==> src/rtl/cla_pkg.sv <==
// Shared types and helpers for the nibble-serial carry-lookahead adder.
// Holds the FSM state encoding and the nibble counter width function.
package cla_pkg;

    typedef enum logic [1:0] {
        IDLE = 2'd0,
        RUN  = 2'd1,
        DONE = 2'd2
    } state_t;

    function automatic int nib_width(input int nib);
        return (nib <= 2) ? 1 : $clog2(nib);
    endfunction

endpackage

==> src/rtl/cla_slice4.sv <==
// Combinational 4-bit carry-lookahead slice.
// Latency: zero cycles, purely combinational.
// Backpressure: none, it has no handshake.
module cla_slice4 (
    input  logic [3:0] a,
    input  logic [3:0] b,
    input  logic       ci,
    output logic [3:0] s,
    output logic       c3,
    output logic       c4
);

    logic [3:0] p;
    logic [3:0] g;
    logic       c1;
    logic       c2;

    assign p = a ^ b;
    assign g = a & b;

    // Every carry is flattened to a two-level form rather than rippled.
    assign c1 = g[0] | (p[0] & ci);
    assign c2 = g[1] | (p[1] & g[0]) | (p[1] & p[0] & ci);
    assign c3 = g[2] | (p[2] & g[1]) | (p[2] & p[1] & g[0])
              | (p[2] & p[1] & p[0] & ci);
    assign c4 = g[3] | (p[3] & g[2]) | (p[3] & p[2] & g[1])
              | (p[3] & p[2] & p[1] & g[0]) | (p[3] & p[2] & p[1] & p[0] & ci);

    assign s = p ^ {c3, c2, c1, ci};

endmodule

==> src/rtl/cla_seq_adder.sv <==
// W-bit add/subtract that runs one 4-bit lookahead slice over NIB cycles.
// Latency: accept in cycle 0, result valid from cycle NIB+1.
// Backpressure: result is held in DONE until res_ready; start_ready only in IDLE.
module cla_seq_adder
    import cla_pkg::*;
#(
    parameter int W = 16
) (
    input  logic         clk,
    input  logic         rst_n,
    input  logic         start_valid,
    output logic         start_ready,
    input  logic [W-1:0] a,
    input  logic [W-1:0] b,
    input  logic         cin,
    input  logic         sub,
    output logic         res_valid,
    input  logic         res_ready,
    output logic [W-1:0] sum,
    output logic         cout,
    output logic         ovf
);

    localparam int NIB = W / 4;
    localparam int CW  = nib_width(NIB);

    state_t        state;
    state_t        state_nxt;
    logic [W-1:0]  a_q;
    logic [W-1:0]  b_q;
    logic          carry_q;
    logic [CW-1:0] cnt;
    logic          last;
    logic [3:0]    a_nib;
    logic [3:0]    b_nib;
    logic [3:0]    slice_s;
    logic          slice_c3;
    logic          slice_c4;

    assign start_ready = (state == IDLE);
    assign res_valid   = (state == DONE);
    assign last        = (cnt == CW'(NIB - 1));

    always_comb begin
        a_nib = '0;
        b_nib = '0;
        for (int k = 0; k < NIB; k++) begin
            if (cnt == CW'(k)) begin
                a_nib = a_q[4*k +: 4];
                b_nib = b_q[4*k +: 4];
            end
        end
    end

    cla_slice4 u_slice (
        .a  (a_nib),
        .b  (b_nib),
        .ci (carry_q),
        .s  (slice_s),
        .c3 (slice_c3),
        .c4 (slice_c4)
    );

    always_ff @(posedge clk or negedge rst_n) begin
        if (!rst_n) begin
            state <= IDLE;
        end else begin
            state <= state_nxt;
        end
    end

    always_comb begin
        state_nxt = state;
        case (state)
            IDLE:    if (start_valid) state_nxt = RUN;
            RUN:     if (last)        state_nxt = DONE;
            DONE:    if (res_ready)   state_nxt = IDLE;
            default:                  state_nxt = IDLE;
        endcase
    end

    always_ff @(posedge clk or negedge rst_n) begin
        if (!rst_n) begin
            a_q     <= '0;
            b_q     <= '0;
            carry_q <= 1'b0;
            cnt     <= '0;
            sum     <= '0;
            cout    <= 1'b0;
            ovf     <= 1'b0;
        end else begin
            case (state)
                IDLE: begin
                    if (start_valid) begin
                        // Subtraction is a + ~b + 1, so invert once at capture.
                        a_q     <= a;
                        b_q     <= sub ? ~b : b;
                        carry_q <= sub | cin;
                        cnt     <= '0;
                    end
                end
                RUN: begin
                    for (int k = 0; k < NIB; k++) begin
                        if (cnt == CW'(k)) sum[4*k +: 4] <= slice_s;
                    end
                    carry_q <= slice_c4;
                    if (last) begin
                        cout <= slice_c4;
                        ovf  <= slice_c3 ^ slice_c4;
                    end else begin
                        cnt <= cnt + 1'b1;
                    end
                end
                default: ;
            endcase
        end
    end

endmodule

==> config.mk <==
export PLATFORM = asap7
export DESIGN_NAME = cla_seq_adder
export DESIGN_NICKNAME = d
export VERILOG_FILES = /design/src/rtl/cla_pkg.sv /design/src/rtl/cla_slice4.sv /design/src/rtl/cla_seq_adder.sv
export SDC_FILE = /design/constraint.sdc
export NUM_CORES = 1
export LEC_CHECK = 0
export BUFFER_PORTS_ARGS = -buffer_cell BUFx3_ASAP7_75t_R
export CORE_MARGIN = 3
export CORE_UTILIZATION = 58
export CORNER = WC
export DETAILED_ROUTE_END_ITERATION = 12
export PLACE_DENSITY = 0.83
export SETUP_SLACK_MARGIN = 20.0
export SYNTH_ARGS = -nofsm -noshare
export SYNTH_HDL_FRONTEND = slang
export SYNTH_SLANG_ARGS = --single-unit
==> constraint.sdc <==
# times in ps, capacitances in fF
create_clock -name clk -period 710 [get_ports clk]
set_input_delay 35.5 -clock clk [delete_from_list [all_inputs] [get_ports clk]]
set_output_delay 35.5 -clock clk [all_outputs]
set_load 1 [all_outputs]
Yosys cells after proc, flatten, opt, wreduce, memory -nomap -nowiden
Index checks and enable logic that the tools add are counted.

Register bits after elaboration: 55. Input bits: 38. Output and inout bits: 20. Word-level logic and storage cells: 82.

$add $sub $neg: 1. Eq/ne operators: 9. Multiplexer cells: 18. Bitwise gates (word level): 32. Reduce and logical (&&, ||, !) cells: 11.

Operators by type and width (number): 4-bit 2-to-1 mux (8); 1-bit bitwise AND (16); 16-bit 2-to-1 mux (1); 16-bit inverter (1); 2-bit AND reduction (6); 1-bit bitwise OR (11); 2-bit 2-to-1 mux (5); 4-bit bitwise XOR (2); 2-bit equality test, second input constant (3); 2-bit != test, second input constant (3); 2-bit one-hot mux with 3 select lines (1); 3-bit AND reduction (2); 4-bit bitwise AND (1); 2-bit by 1-bit equality test with 1-bit output, second input constant (2); 2-bit logical NOT (2); 2-bit one-hot mux with 2 select lines (1); 2-bit by 1-bit adder with 2-bit output, second input constant (1); 2-bit by 1-bit != test with 1-bit output, second input constant (1); 1-bit one-hot mux with 2 select lines (1); 2-bit nonzero test (1); 1-bit 2-to-1 mux (1); 1-bit bitwise XOR (1).

Longest topological paths before layout
Gate-level depths: netlist of the first run.

Word-level depth: 12. Gate-level depth with buffers: 11. Gate-level depth less buffers: 8.

Cells and area by module
Synthesis of the first run repeated with hierarchy kept, for this count alone.

Cells, all modules: 316. Area, all modules: 45.446 um2.

By module, submodules not included: cla_seq_adder (times used 1, cells an instance 298, area each 43.186 um2, seq. area each 20.849 um2); cla_slice4 (times used 1, cells an instance 18, area each 2.260 um2, seq. area each 0.000 um2).

Least setup slack after synthesis of the first run
No wires, ideal clock.

Path kind: reg-to-reg. Start point: register cnt[0]. End point: register sum[1]. Library setup time: 34.7 ps. Data arrival time: 611.3 ps. Data required time: 675.3 ps. Setup slack: 64.0 ps. Stages on the path, launching flop included: 11. Path buffers: 3. Clock period less this slack: 646.0 ps. Cell sequence: DFFASRHQNx1 BUFx12f BUFx12f BUFx2 NAND2x1 OA211x2 AO21x1 FAx1 FAx1 AND4x1 AO21x1.

Longest elaborated chain between the ends: 9.

Ends and longest elaborated chain: start: declaration (line cla_seq_adder.sv:32) `logic [CW-1:0] cnt;`; start signal: assignment (line cla_seq_adder.sv:111) `cnt <= cnt + 1'b1;`; 2-bit logical NOT (line cla_seq_adder.sv:48) `if (cnt == CW'(k)) begin`; 4-bit 2-to-1 mux (4 in series) (line cla_seq_adder.sv:48); 4-bit bitwise XOR (line cla_slice4.sv:18) `assign p = a ^ b;`; 1-bit bitwise AND (line cla_slice4.sv:22) `assign c1 = g[0] | (p[0] & ci);`; 1-bit bitwise OR (line cla_slice4.sv:22); 4-bit bitwise XOR (*) (line cla_slice4.sv:29) `assign s = p ^ {c3, c2, c1, ci};`; via slice_s[1] (line cla_seq_adder.sv:36) `logic [3:0] slice_s;`; end signal: indexed assignment (line cla_seq_adder.sv:104) `if (cnt == CW'(k)) sum[4*k +: 4] <= slice_s;`; end: declaration (line cla_seq_adder.sv:19) `output logic [W-1:0] sum,`.

Mark *: on every way through the listed nets, which the timed path passes. The rest lies on a longest branch. A chain may end at the register's enable or synchronous reset.

Final worst setup path of the first run
Start point: register cnt[0]. End point: register sum[15].

Longest elaborated chain between the ends: 11.

Ends and longest elaborated chain: 2-bit logical NOT (line cla_seq_adder.sv:48); 4-bit 2-to-1 mux (4 in series) (line cla_seq_adder.sv:48); 4-bit bitwise XOR / 4-bit bitwise AND (equally long branches) (line cla_slice4.sv:18, cla_slice4.sv:19); 1-bit bitwise AND, on equally long branches (line cla_slice4.sv:24, cla_slice4.sv:25); 1-bit bitwise OR (tied with other cells) (line cla_slice4.sv:24) `assign c3 = g[2] | (p[2] & g[1]) | (p[2] & p[1] & g[0])`; 1-bit bitwise OR / 1-bit bitwise AND (equally long branches) (line cla_slice4.sv:24, cla_slice4.sv:25); 1-bit bitwise OR (line cla_slice4.sv:25) `| (p[2] & p[1] & p[0] & ci);`; 4-bit bitwise XOR (line cla_slice4.sv:29).

Several ways; a longest one is shown, not always the timed one.

==> impl_metrics.tcl, run 1 <==
set metrics [dict create \
    postSynthCellCount 317 \
    cts.sinks 55 \
    worst_pin_slew_ps 247 \
    synth_seq_cells 55 \
    power_density_nw_per_um2 8560 \
    die_area_um2 226 \
    grt_setup_unrepaired "false" \
    area_growth_pct 24.5 \
    drive_above_1_share_pct 45.8 \
    grt_pass1_vias 3133 \
    synthFlopType "DFFASRHQNx1" \
    clock_latency_ps 87 \
    slowest_stage "DFFASRHQNx1" \
    grt_max_degree 56 \
    ys_warn_count 1 \
    synthTopCellsByArea "DFFASRHQNx1, NAND2x1, AO21x1, OA21x2, XOR2x2" \
    cts_root_buf "BUFx2" \
    reg2reg_depth 8 \
    max_clock_freq_mhz 1550 \
    cap_violations 0 \
    startpoint_type "flop" \
    first_pass_iters 4 \
    h-tree-depth 2 \
    wl_m4_um 126 \
    drt-m2-wl_um 332 \
    nNetsFinal 508 \
    grtUsageTotal_pct 5.21 \
    crit_path_end_kind "flop" \
    cp.required_ps 772 \
    ys_types 38 \
    peakVddDrop_uv 3640 \
    syn_area_per_cell_um2 0.150 \
    cts_resized 0 \
    avgRoutedWirePerCell_um 1.82 \
    wl_m3_um 468 \
    period_needed_ps 644 \
    setup_viol 0 \
    path_depth 8 \
    overflow 0 \
    rows 32 \
    vias_per_cell 6.09 \
    die_h_um 15.0 \
    setup_ws_ps 66.5 \
    path_delay_family "compound AO/OA/AOI/OAI gates" \
    pin_count 58 \
    core_um2 77.9 \
    dp_hpwl_um 726 \
    critPathBufInv 0 \
    p_leak_nw 534 \
    synth_top_cell_area_share_pct 43.9 \
    drt_iter0_markers 60 \
    start_util_pct 61.0 \
    crit_chain "NAND2x1 -> OA211x2 -> AO21x1 -> FAx1 -> AO21x1 -> AND4x2 -> OA21x2 -> OA31x2" \
    cpMostUsedCell "AO21x1" \
    fin_tns_setup_ps 0 \
    vias 3246 \
    netlist_area_um2 47.5 \
    critical_path_class "reg -> reg" \
    post-place-ws_ps 79.1 \
    cp.arrival_ps 706 \
    cts_tree "done" \
    fill_cells 393 \
    cts_buffer_depth 2 \
    post-route-period-util_pct 90.6 \
    worst_path_largest_cell_delay_ps 178 \
    final_max_slew_viol_count 0 \
    clk_pin_slew_worst_paths_ps 71 \
    skew_ps 9.77 \
    ant_nets 0 \
    seq_area_frac_synth_pct 43.9 \
    grt_pass1_wl_um 1540 \
    gp_congestion 0.551 \
    yosysMostFrequentCell "DFFASRHQNx1" \
    total_power_w 0.000506 \
    critPathMaxFanout 14 \
    ys_top_cells_by_count "DFFASRHQNx1, NAND2x1, INVx1" \
    die_w_um 15.0 \
    cts-buffers-inserted 5 \
    finalHoldViolations 0 \
    drc 0 \
    hold_path.class "in -> async" \
    diodes 0 \
    synth_top_area_cell "DFFASRHQNx1" \
    status "complete, no violations" \
    drt_wl_total_um 972 \
    ys_async_sr_fraction_pct 100 \
    max-slew-margin-rel_pct 22.8 \
    port_buffers 57 \
]
-- worst reg2reg max path, stage by stage (launching register included) --
cell	delay, ps
DFFASRHQNx1	178
NAND2x1	28
OA211x2	58
AO21x1	43
FAx1	98
AO21x1	53
AND4x2	66
OA21x2	51
OA31x2	44
-- state kept, by name, summed over array words and instances, names as in the netlist --
name	count
sum	16
cnt	2
state	2
carry_q	1
a_q	16
ovf	1
cout	1
b_q	16
-- logic make-up after synthesis --
| kind of cell | synth area share (%) |
|---|---|
| buffers and inverters | 8.07 |
| and+or+nand+nor | 18.1 |
| DFF | 43.9 |
| xor gates and xnor gates | 6.41 |
| other | 0.0921 |
| AOI/OAI and AO/OA | 22.5 |
| adders and majority gates | 0.859 |
-- where the power goes --
part | switching (W) | total, W | internal [W] | leakage [nW]
sequential | 0.0000269 | 0.000154 | 0.000127 | 138
clock | 0.0000209 | 0.0000333 | 0.0000124 | 10.8
combinational | 0.000156 | 0.000318 | 0.000162 | 386
-- final timing paths --
check / endpoint / slack (ps) / startpoint
max: sum[15] / 66 / cnt[0]
min in group clk: a_q[15] / 13 / a[15]
max reg2reg: sum[15] / 66 / cnt[0]
min reg2reg: a_q[7] / 99 / a_q[7]
min: sum[6] / 2 / rst_n
max in group asynchronous: b_q[6] / 637 / rst_n
-- what timing repair did --
item	in CTS	in global routing
setup buffers	0	0
hold buffers	38	10
endpoints found under the hold margin	78	10
-- layout make-up --
type / count / area (um^2) / share of cell area (%)
Clock buffer: 8 / 0.714 / 1.21
Inverter: 36 / 1.65 / 2.79
Multi-Input combinational cell: 205 / 22.8 / 38.5
Timing Repair Buffer: 110 / 8.86 / 15.0
Tap cell: 64 / 1.87 / 3.16
Sequential cell: 55 / 20.8 / 35.3
Tie cell: 55 / 2.41 / 4.07
-- stage by stage --
stage / hold slack [ps] / instances / util [%] / area [um^2]
5_1_grt: 5.89 / 533 / 75.9 / 59.1
3_5_place_dp: 70.0 / 477 / 70.5 / 54.9
4_1_cts: 0.412 / 523 / 74.9 / 58.4
2_1_floorplan: 7.25 / 371 / - / 49.9
6_report: 1.65 / 533 / 75.9 / 59.1
3_3_place_gp: 69.7 / 477 / 70.5 / 54.9
-- routing by layer --
layer / GRT usage (%) / vias to the layer above
M7: 0 / -
M1: - / 1273
M2: 10.6 / 1764
M3: 10.3 / 172
M5: 1.44 / 2
M6: 0 / 0
M4: 3.05 / 35
-- placed cells by master (no fill, tap or decap), types with 2 or more instances in the layout --
master       instances
BUFx2               59
BUFx3               58
DFFASRHQNx1         55
TIEHIx1             55
NAND2x1             36
INVx1               34
AO21x1              33
OA21x2              27
AND2x2              22
NOR2x1              16
XOR2x2              13
AO211x2              8
OA211x2              6
XNOR2x2              6
OR2x2                4
OAI21x1              4
AND3x1               4
OA31x2               4
OR4x1                4
AOI22x1              2
AOI21x1              2
FAx1                 2
Note: power is estimated with default switching activity, not from simulation.
==> run 2, diff against run 1 <==
Settings changed: CORE_UTILIZATION 58 to 57, PLACE_DENSITY 0.83 to 0.82, SYNTH_HIERARCHICAL from default to 1, SYNTH_MINIMUM_KEEP_SIZE from default to 0.
==> impl_metrics.tcl, run 2 <==
set metrics [dict create \
    cts_root_buf "BUFx2" \
    cts.sinks 55 \
    final_cell_mix "BUFx3, DFFASRHQNx1, TIEHIx1, BUFx2" \
    nNetsFinal 500 \
    cts_tree "done" \
    drc 0 \
    cp.arrival_ps 686 \
    grt_pass1_wl_um 1500 \
    postSynthCellCount 316 \
    start_util_pct 59.4 \
    wl_m4_um 108 \
    p_leak_nw 514 \
    power_density_nw_per_um2 8550 \
    post-route-period-util_pct 87.9 \
    die_area_um2 223 \
    reg2reg_to "sum[3]" \
    period_needed_ps 624 \
    synthFlopType "DFFASRHQNx1" \
    synth_top_cell_area_share_pct 45.9 \
    grtUsageTotal_pct 5.07 \
    ys_top_cells_by_count "DFFASRHQNx1, AO21x1, INVx1" \
    setup_viol 0 \
    vias 3208 \
    grt_pass1_vias 3162 \
    synthTopCellsByArea "DFFASRHQNx1, AO21x1, OA21x2, NAND2x1, INVx1" \
    multiInputGateArea_um2 20.5 \
    grt_setup_unrepaired "false" \
    worst_pin_slew_ps 217 \
    max_clock_freq_mhz 1600 \
    cap_violations 0 \
    reg2reg_depth 11 \
    largest_registers "a_q: 16 flops, b_q: 16 flops, sum: 16 flops" \
    first_pass_iters 3 \
    min_to "b_q[9]" \
    syn_area_per_cell_um2 0.144 \
    synthAdderAreaFrac_pct 2.05 \
    gp_congestion 0.578 \
    critical_path_class "reg -> reg" \
    ant_nets 0 \
    avgRoutedWirePerCell_um 1.76 \
    ys_types 33 \
    seq_area_frac_synth_pct 45.9 \
    r2r_start "cnt[1]" \
    fill_cells 404 \
    synth-simple-area-share_pct 16.7 \
    pin_count 58 \
    finalInstanceArea_um2 56.6 \
    core_um2 76.5 \
    area_growth_pct 24.6 \
    synth_comb_area_leader "compound AO/OA/AOI/OAI gates" \
    clock_latency_ps 85 \
    drt_wl_total_um 923 \
    ys_warn_count 33 \
    drt_iter0_markers 65 \
    die_h_um 14.9 \
    startpoint_type "flop" \
    reg2reg_slack_ps 86 \
    wl_m3_um 441 \
    regArea_um2 20.8 \
    place_area_um2 53.3 \
    diodes 0 \
    synth_top_area_cell "DFFASRHQNx1" \
    fin_tns_setup_ps 0 \
    rows 32 \
    yosysMostFrequentCell "DFFASRHQNx1" \
    crit_path_end_kind "flop" \
    synth_seq_cells 55 \
    cts-buffers-inserted 5 \
    drive_above_1_share_pct 40.7 \
    netlist_area_um2 45.4 \
    overflow 0 \
    status "complete, no violations" \
    cts_buffer_depth 2 \
    max-slew-margin-rel_pct 32.3 \
    final_max_slew_viol_count 0 \
    drt-m2-wl_um 318 \
    clk_pin_slew_worst_paths_ps 64 \
    synthXorXnorAreaFrac_pct 7.80 \
    vias_per_cell 6.13 \
    peakVddDrop_uv 2770 \
    skew_ps 9.65 \
    hp-start "b[9]" \
    startpoint "cnt[1]" \
    synth-compound-area-share_pct 18.6 \
    hold_path_depth 3 \
    routed.top_layer "M5" \
    h-tree-depth 2 \
    critPathMaxFanout 34 \
    cp.required_ps 772 \
    die_w_um 14.9 \
    port_buffers 57 \
    finalHoldViolations 0 \
    grt_max_degree 41 \
    dp_hpwl_um 710 \
    layout_commonest_cell "BUFx3" \
    post-cts-setup-buffers 0 \
    ys_async_sr_fraction_pct 100 \
    hold_path.class "in -> reg" \
]
-- run 2: cell count changes after synthesis, sizes merged, moves of 8 or more --
| cell | change |
|---|---|
| AND2 | -13 |
| NAND2 | -11 |
| AO21 | +10 |
| INV | +9 |
| AO211 | -8 |
| OR5 | +8 |
-- run 2: worst max path at each step --
stage	end	slack, ps	depth (start not counted)
6_report	sum[3]	86	11
5_1_grt	sum[3]	69	11
4_1_cts	sum[3]	84	11
3_5_place_dp	sum[3]	95	11
3_3_place_gp	sum[3]	106	11
2_1_floorplan	sum[11]	101	11
-- run 2: cells by family after synthesis --
logic type                 after synthesis
AOI/OAI and AO/OA                       86
xor gates and xnor gates                22
adders and majority gates                6
buffers and inverters                   67
DFF                                     55
other                                    1
and+or+nand+nor                         79
-- run 2: area by class of cell --
class | count | share of cell area (%)
Sequential cell | 55 | 36.8
Multi-Input combinational cell | 193 | 36.2
Timing Repair Buffer | 105 | 15.1
Tie cell | 55 | 4.25
Inverter | 45 | 3.53
Tap cell | 64 | 3.30
Clock buffer | 6 | 0.772
-- run 2: timing repair --
action	CTS	global route
hold buffers	37	2
gates resized for setup	0	0
endpoints found under the hold margin	53	2
-- run 2: routing by layer --
layer,vias up,global-route usage (%)
M1,1270,-
M2,1722,9.93
M3,187,10.2
M4,29,2.28
M5,0,2.31
M6,0,0
M7,-,0
-- run 2: report_power, final --
group          leakage (nW)  switching [W]  internal [W]  total (W)
clock network          5.66      0.0000199    0.00000676  0.0000267
registers               136      0.0000170      0.000126   0.000144
logic                   373       0.000151      0.000163   0.000314
-- run 2: critical path, cell delays in order, from the launching register on --
cell	delay (ps)
DFFASRHQNx1	105
BUFx6f	57
NAND2x1	22
OA211x2	56
AO21x1	48
FAx1	60
INVx1	29
MAJx2	48
MAJx2	49
XNOR2x1	34
AND5x1	66
AO21x1	26
-- run 2: per-stage QoR --
step | power, W | util, % | hold slack (ps) | instances | setup slack, ps
final | 0.000484 | 74.0 | 5.84 | 523 | 86.2
after global routing | 0.000506 | 74.0 | 0.186 | 523 | 69.3
after CTS | 0.000484 | 73.8 | 3.77 | 521 | 84.3
after detailed placement | 0.000456 | 69.7 | 60.2 | 478 | 94.6
after global placement | 0.000451 | 69.7 | 59.5 | 478 | 106
after floorplan | 0.000408 | - | 7.25 | 370 | 101
==> run 3, diff against run 2 <==
Settings changed: CORE_UTILIZATION 57 to 62, PLACE_DENSITY 0.82 to 0.88.
Clock period 710 ps to 740 ps, I/O delays scaled along.
==> impl_metrics.tcl, run 3 (synthesis results as in run 2) <==
set metrics [dict create \
    status "complete, no violations" \
    critPathMaxFanout 10 \
    p_sw_w 0.000183 \
    gp_congestion 0.575 \
    cp.arrival_ps 716 \
    multiInputGateArea_um2 20.5 \
    first_pass_iters 6 \
    vias 3335 \
    critical_path_class "reg -> reg" \
    pin_count 58 \
    p_seq_share_pct 30.0 \
    cts.sinks 55 \
    drc 0 \
    power_density_nw_per_um2 8320 \
    period_needed_ps 654 \
    cp.required_ps 803 \
    skew_ps 10.7 \
    dp_hpwl_um 712 \
    start_util_pct 65.8 \
    finalHoldViolations 0 \
    cts-buffers-inserted 5 \
    p_leak_nw 523 \
    setup_viol 0 \
    max_clock_freq_mhz 1530 \
    overflow 0 \
    drt_wl_total_um 970 \
    grt_max_degree 56 \
    regArea_um2 20.8 \
    startpoint_type "flop" \
    drt-m2-wl_um 306 \
    port_buffers 57 \
    clockPowerShare_pct 7.3 \
    die_w_um 14.6 \
    peakVddDrop_uv 2950 \
    fin_tns_setup_ps 0 \
    final_max_slew_viol_count 0 \
    ant_nets 0 \
    cap_violations 0 \
    cts_hold_buf 42 \
    die_area_um2 212 \
    h-tree-depth 2 \
    grt_pass1_wl_um 1530 \
    grt_pass1_vias 3118 \
    wl_m4_um 141 \
    drt_iter0_markers 83 \
    crit_path_end_kind "flop" \
    clock_latency_ps 89 \
    cts_tree "done" \
    cts_resized 0 \
    fill_cells 327 \
    core_um2 69.1 \
    avgRoutedWirePerCell_um 1.85 \
    max-slew-margin-rel_pct 17.9 \
    rows 30 \
    reg2reg_slack_ps 86 \
    nNetsFinal 503 \
    grt_setup_unrepaired "false" \
    vias_per_cell 6.36 \
    post-cts-setup-buffers 0 \
    cts_buffer_depth 2 \
    grtUsageTotal_pct 5.50 \
    diodes 0 \
    layout_commonest_cell "BUFx3" \
    worst_pin_slew_ps 263 \
    cts_root_buf "BUFx2" \
    hold_path.class "in -> async" \
    final_util_pct 82.5 \
    drive_above_1_share_pct 41.4 \
    wl_m3_um 472 \
    die_h_um 14.6 \
    final_cell_mix "BUFx3, BUFx2, DFFASRHQNx1, TIEHIx1" \
    swShare_pct 38.5 \
    post-route-period-util_pct 88.3 \
    area_growth_pct 25.5 \
    clk_pin_slew_worst_paths_ps 75 \
    comb_power_share_pct 62.7 \
    p_int_w 0.000291 \
    largest_registers "a_q: 16 flops, b_q: 16 flops, sum: 16 flops" \
]
run 3: cell types whose count changed in the layout (fill, tap and decap cells not counted):
cell,change
BUFx8,+1
BUFx10,+1
BUFx2,+3
INVx3,+1
BUFx6f,-1
run 3: layout make-up:
cell class,count,share of cell area [%]
Inverter,45,3.50
Tap cell,60,3.07
Tie cell,55,4.22
Clock buffer,7,1.30
Sequential cell,55,36.6
Clock inverter,1,0.128
Timing Repair Buffer,108,15.3
Multi-Input combinational cell,193,36.0
run 3: metrics by stage:
stage          worst slack, ps  hold WS (ps)  total power, W  area, um^2  std cells
2_1_floorplan              131          8.75        0.000392        47.8        370
3_3_place_gp               114          69.4        0.000431        53.0        472
3_5_place_dp               105          70.2        0.000437        53.0        472
4_1_cts                   91.0         0.173        0.000474        56.9        522
5_1_grt                   66.3          5.79        0.000493        57.0        524
6_report                  86.5          1.25        0.000474        57.0        524
run 3: final timing paths:
kind                            startpoint       end  depth (start not counted)
worst max register to register      cnt[1]    sum[3]                         11
worst min register to register         ovf       ovf                          1
worst max-delay path                cnt[1]    sum[3]                         11
min in group clk                 res_ready  state[1]                          5
worst min-delay path                 rst_n    sum[9]                          2
max in group asynchronous            rst_n    a_q[3]                          2
run 3: layer usage:
layer | vias up | global-route usage, % | part of all wire [%]
M1 | 1279 | - | -
M2 | 1757 | 10.6 | 32
M3 | 256 | 11.0 | 49
M4 | 43 | 3.26 | 15
M5 | 0 | 1.96 | 5.1
M6 | 0 | 0 | 0
M7 | - | 0 | 0
run 3: critical path: stages (launching register included):
cell and delay [ps]:
DFFASRHQNx1 134, BUFx2 69, NAND2x1 18, OA211x2 54, AO21x1 45, FAx1 56, INVx1 28, MAJx2 47
MAJx2 48, XNOR2x1 33, AND5x1 67, AO21x1 26
run 3: power groups by stage:
stage / registers [W] / clock network [W] / logic (W)
detailed placement: 0.000144 / 0 / 0.000293
CTS: 0.000142 / 0.0000349 / 0.000296
global route: 0.000144 / 0.0000368 / 0.000312
global placement: 0.000144 / 0 / 0.000288
finish: 0.000142 / 0.0000348 / 0.000297
floorplan: 0.000139 / 0 / 0.000253
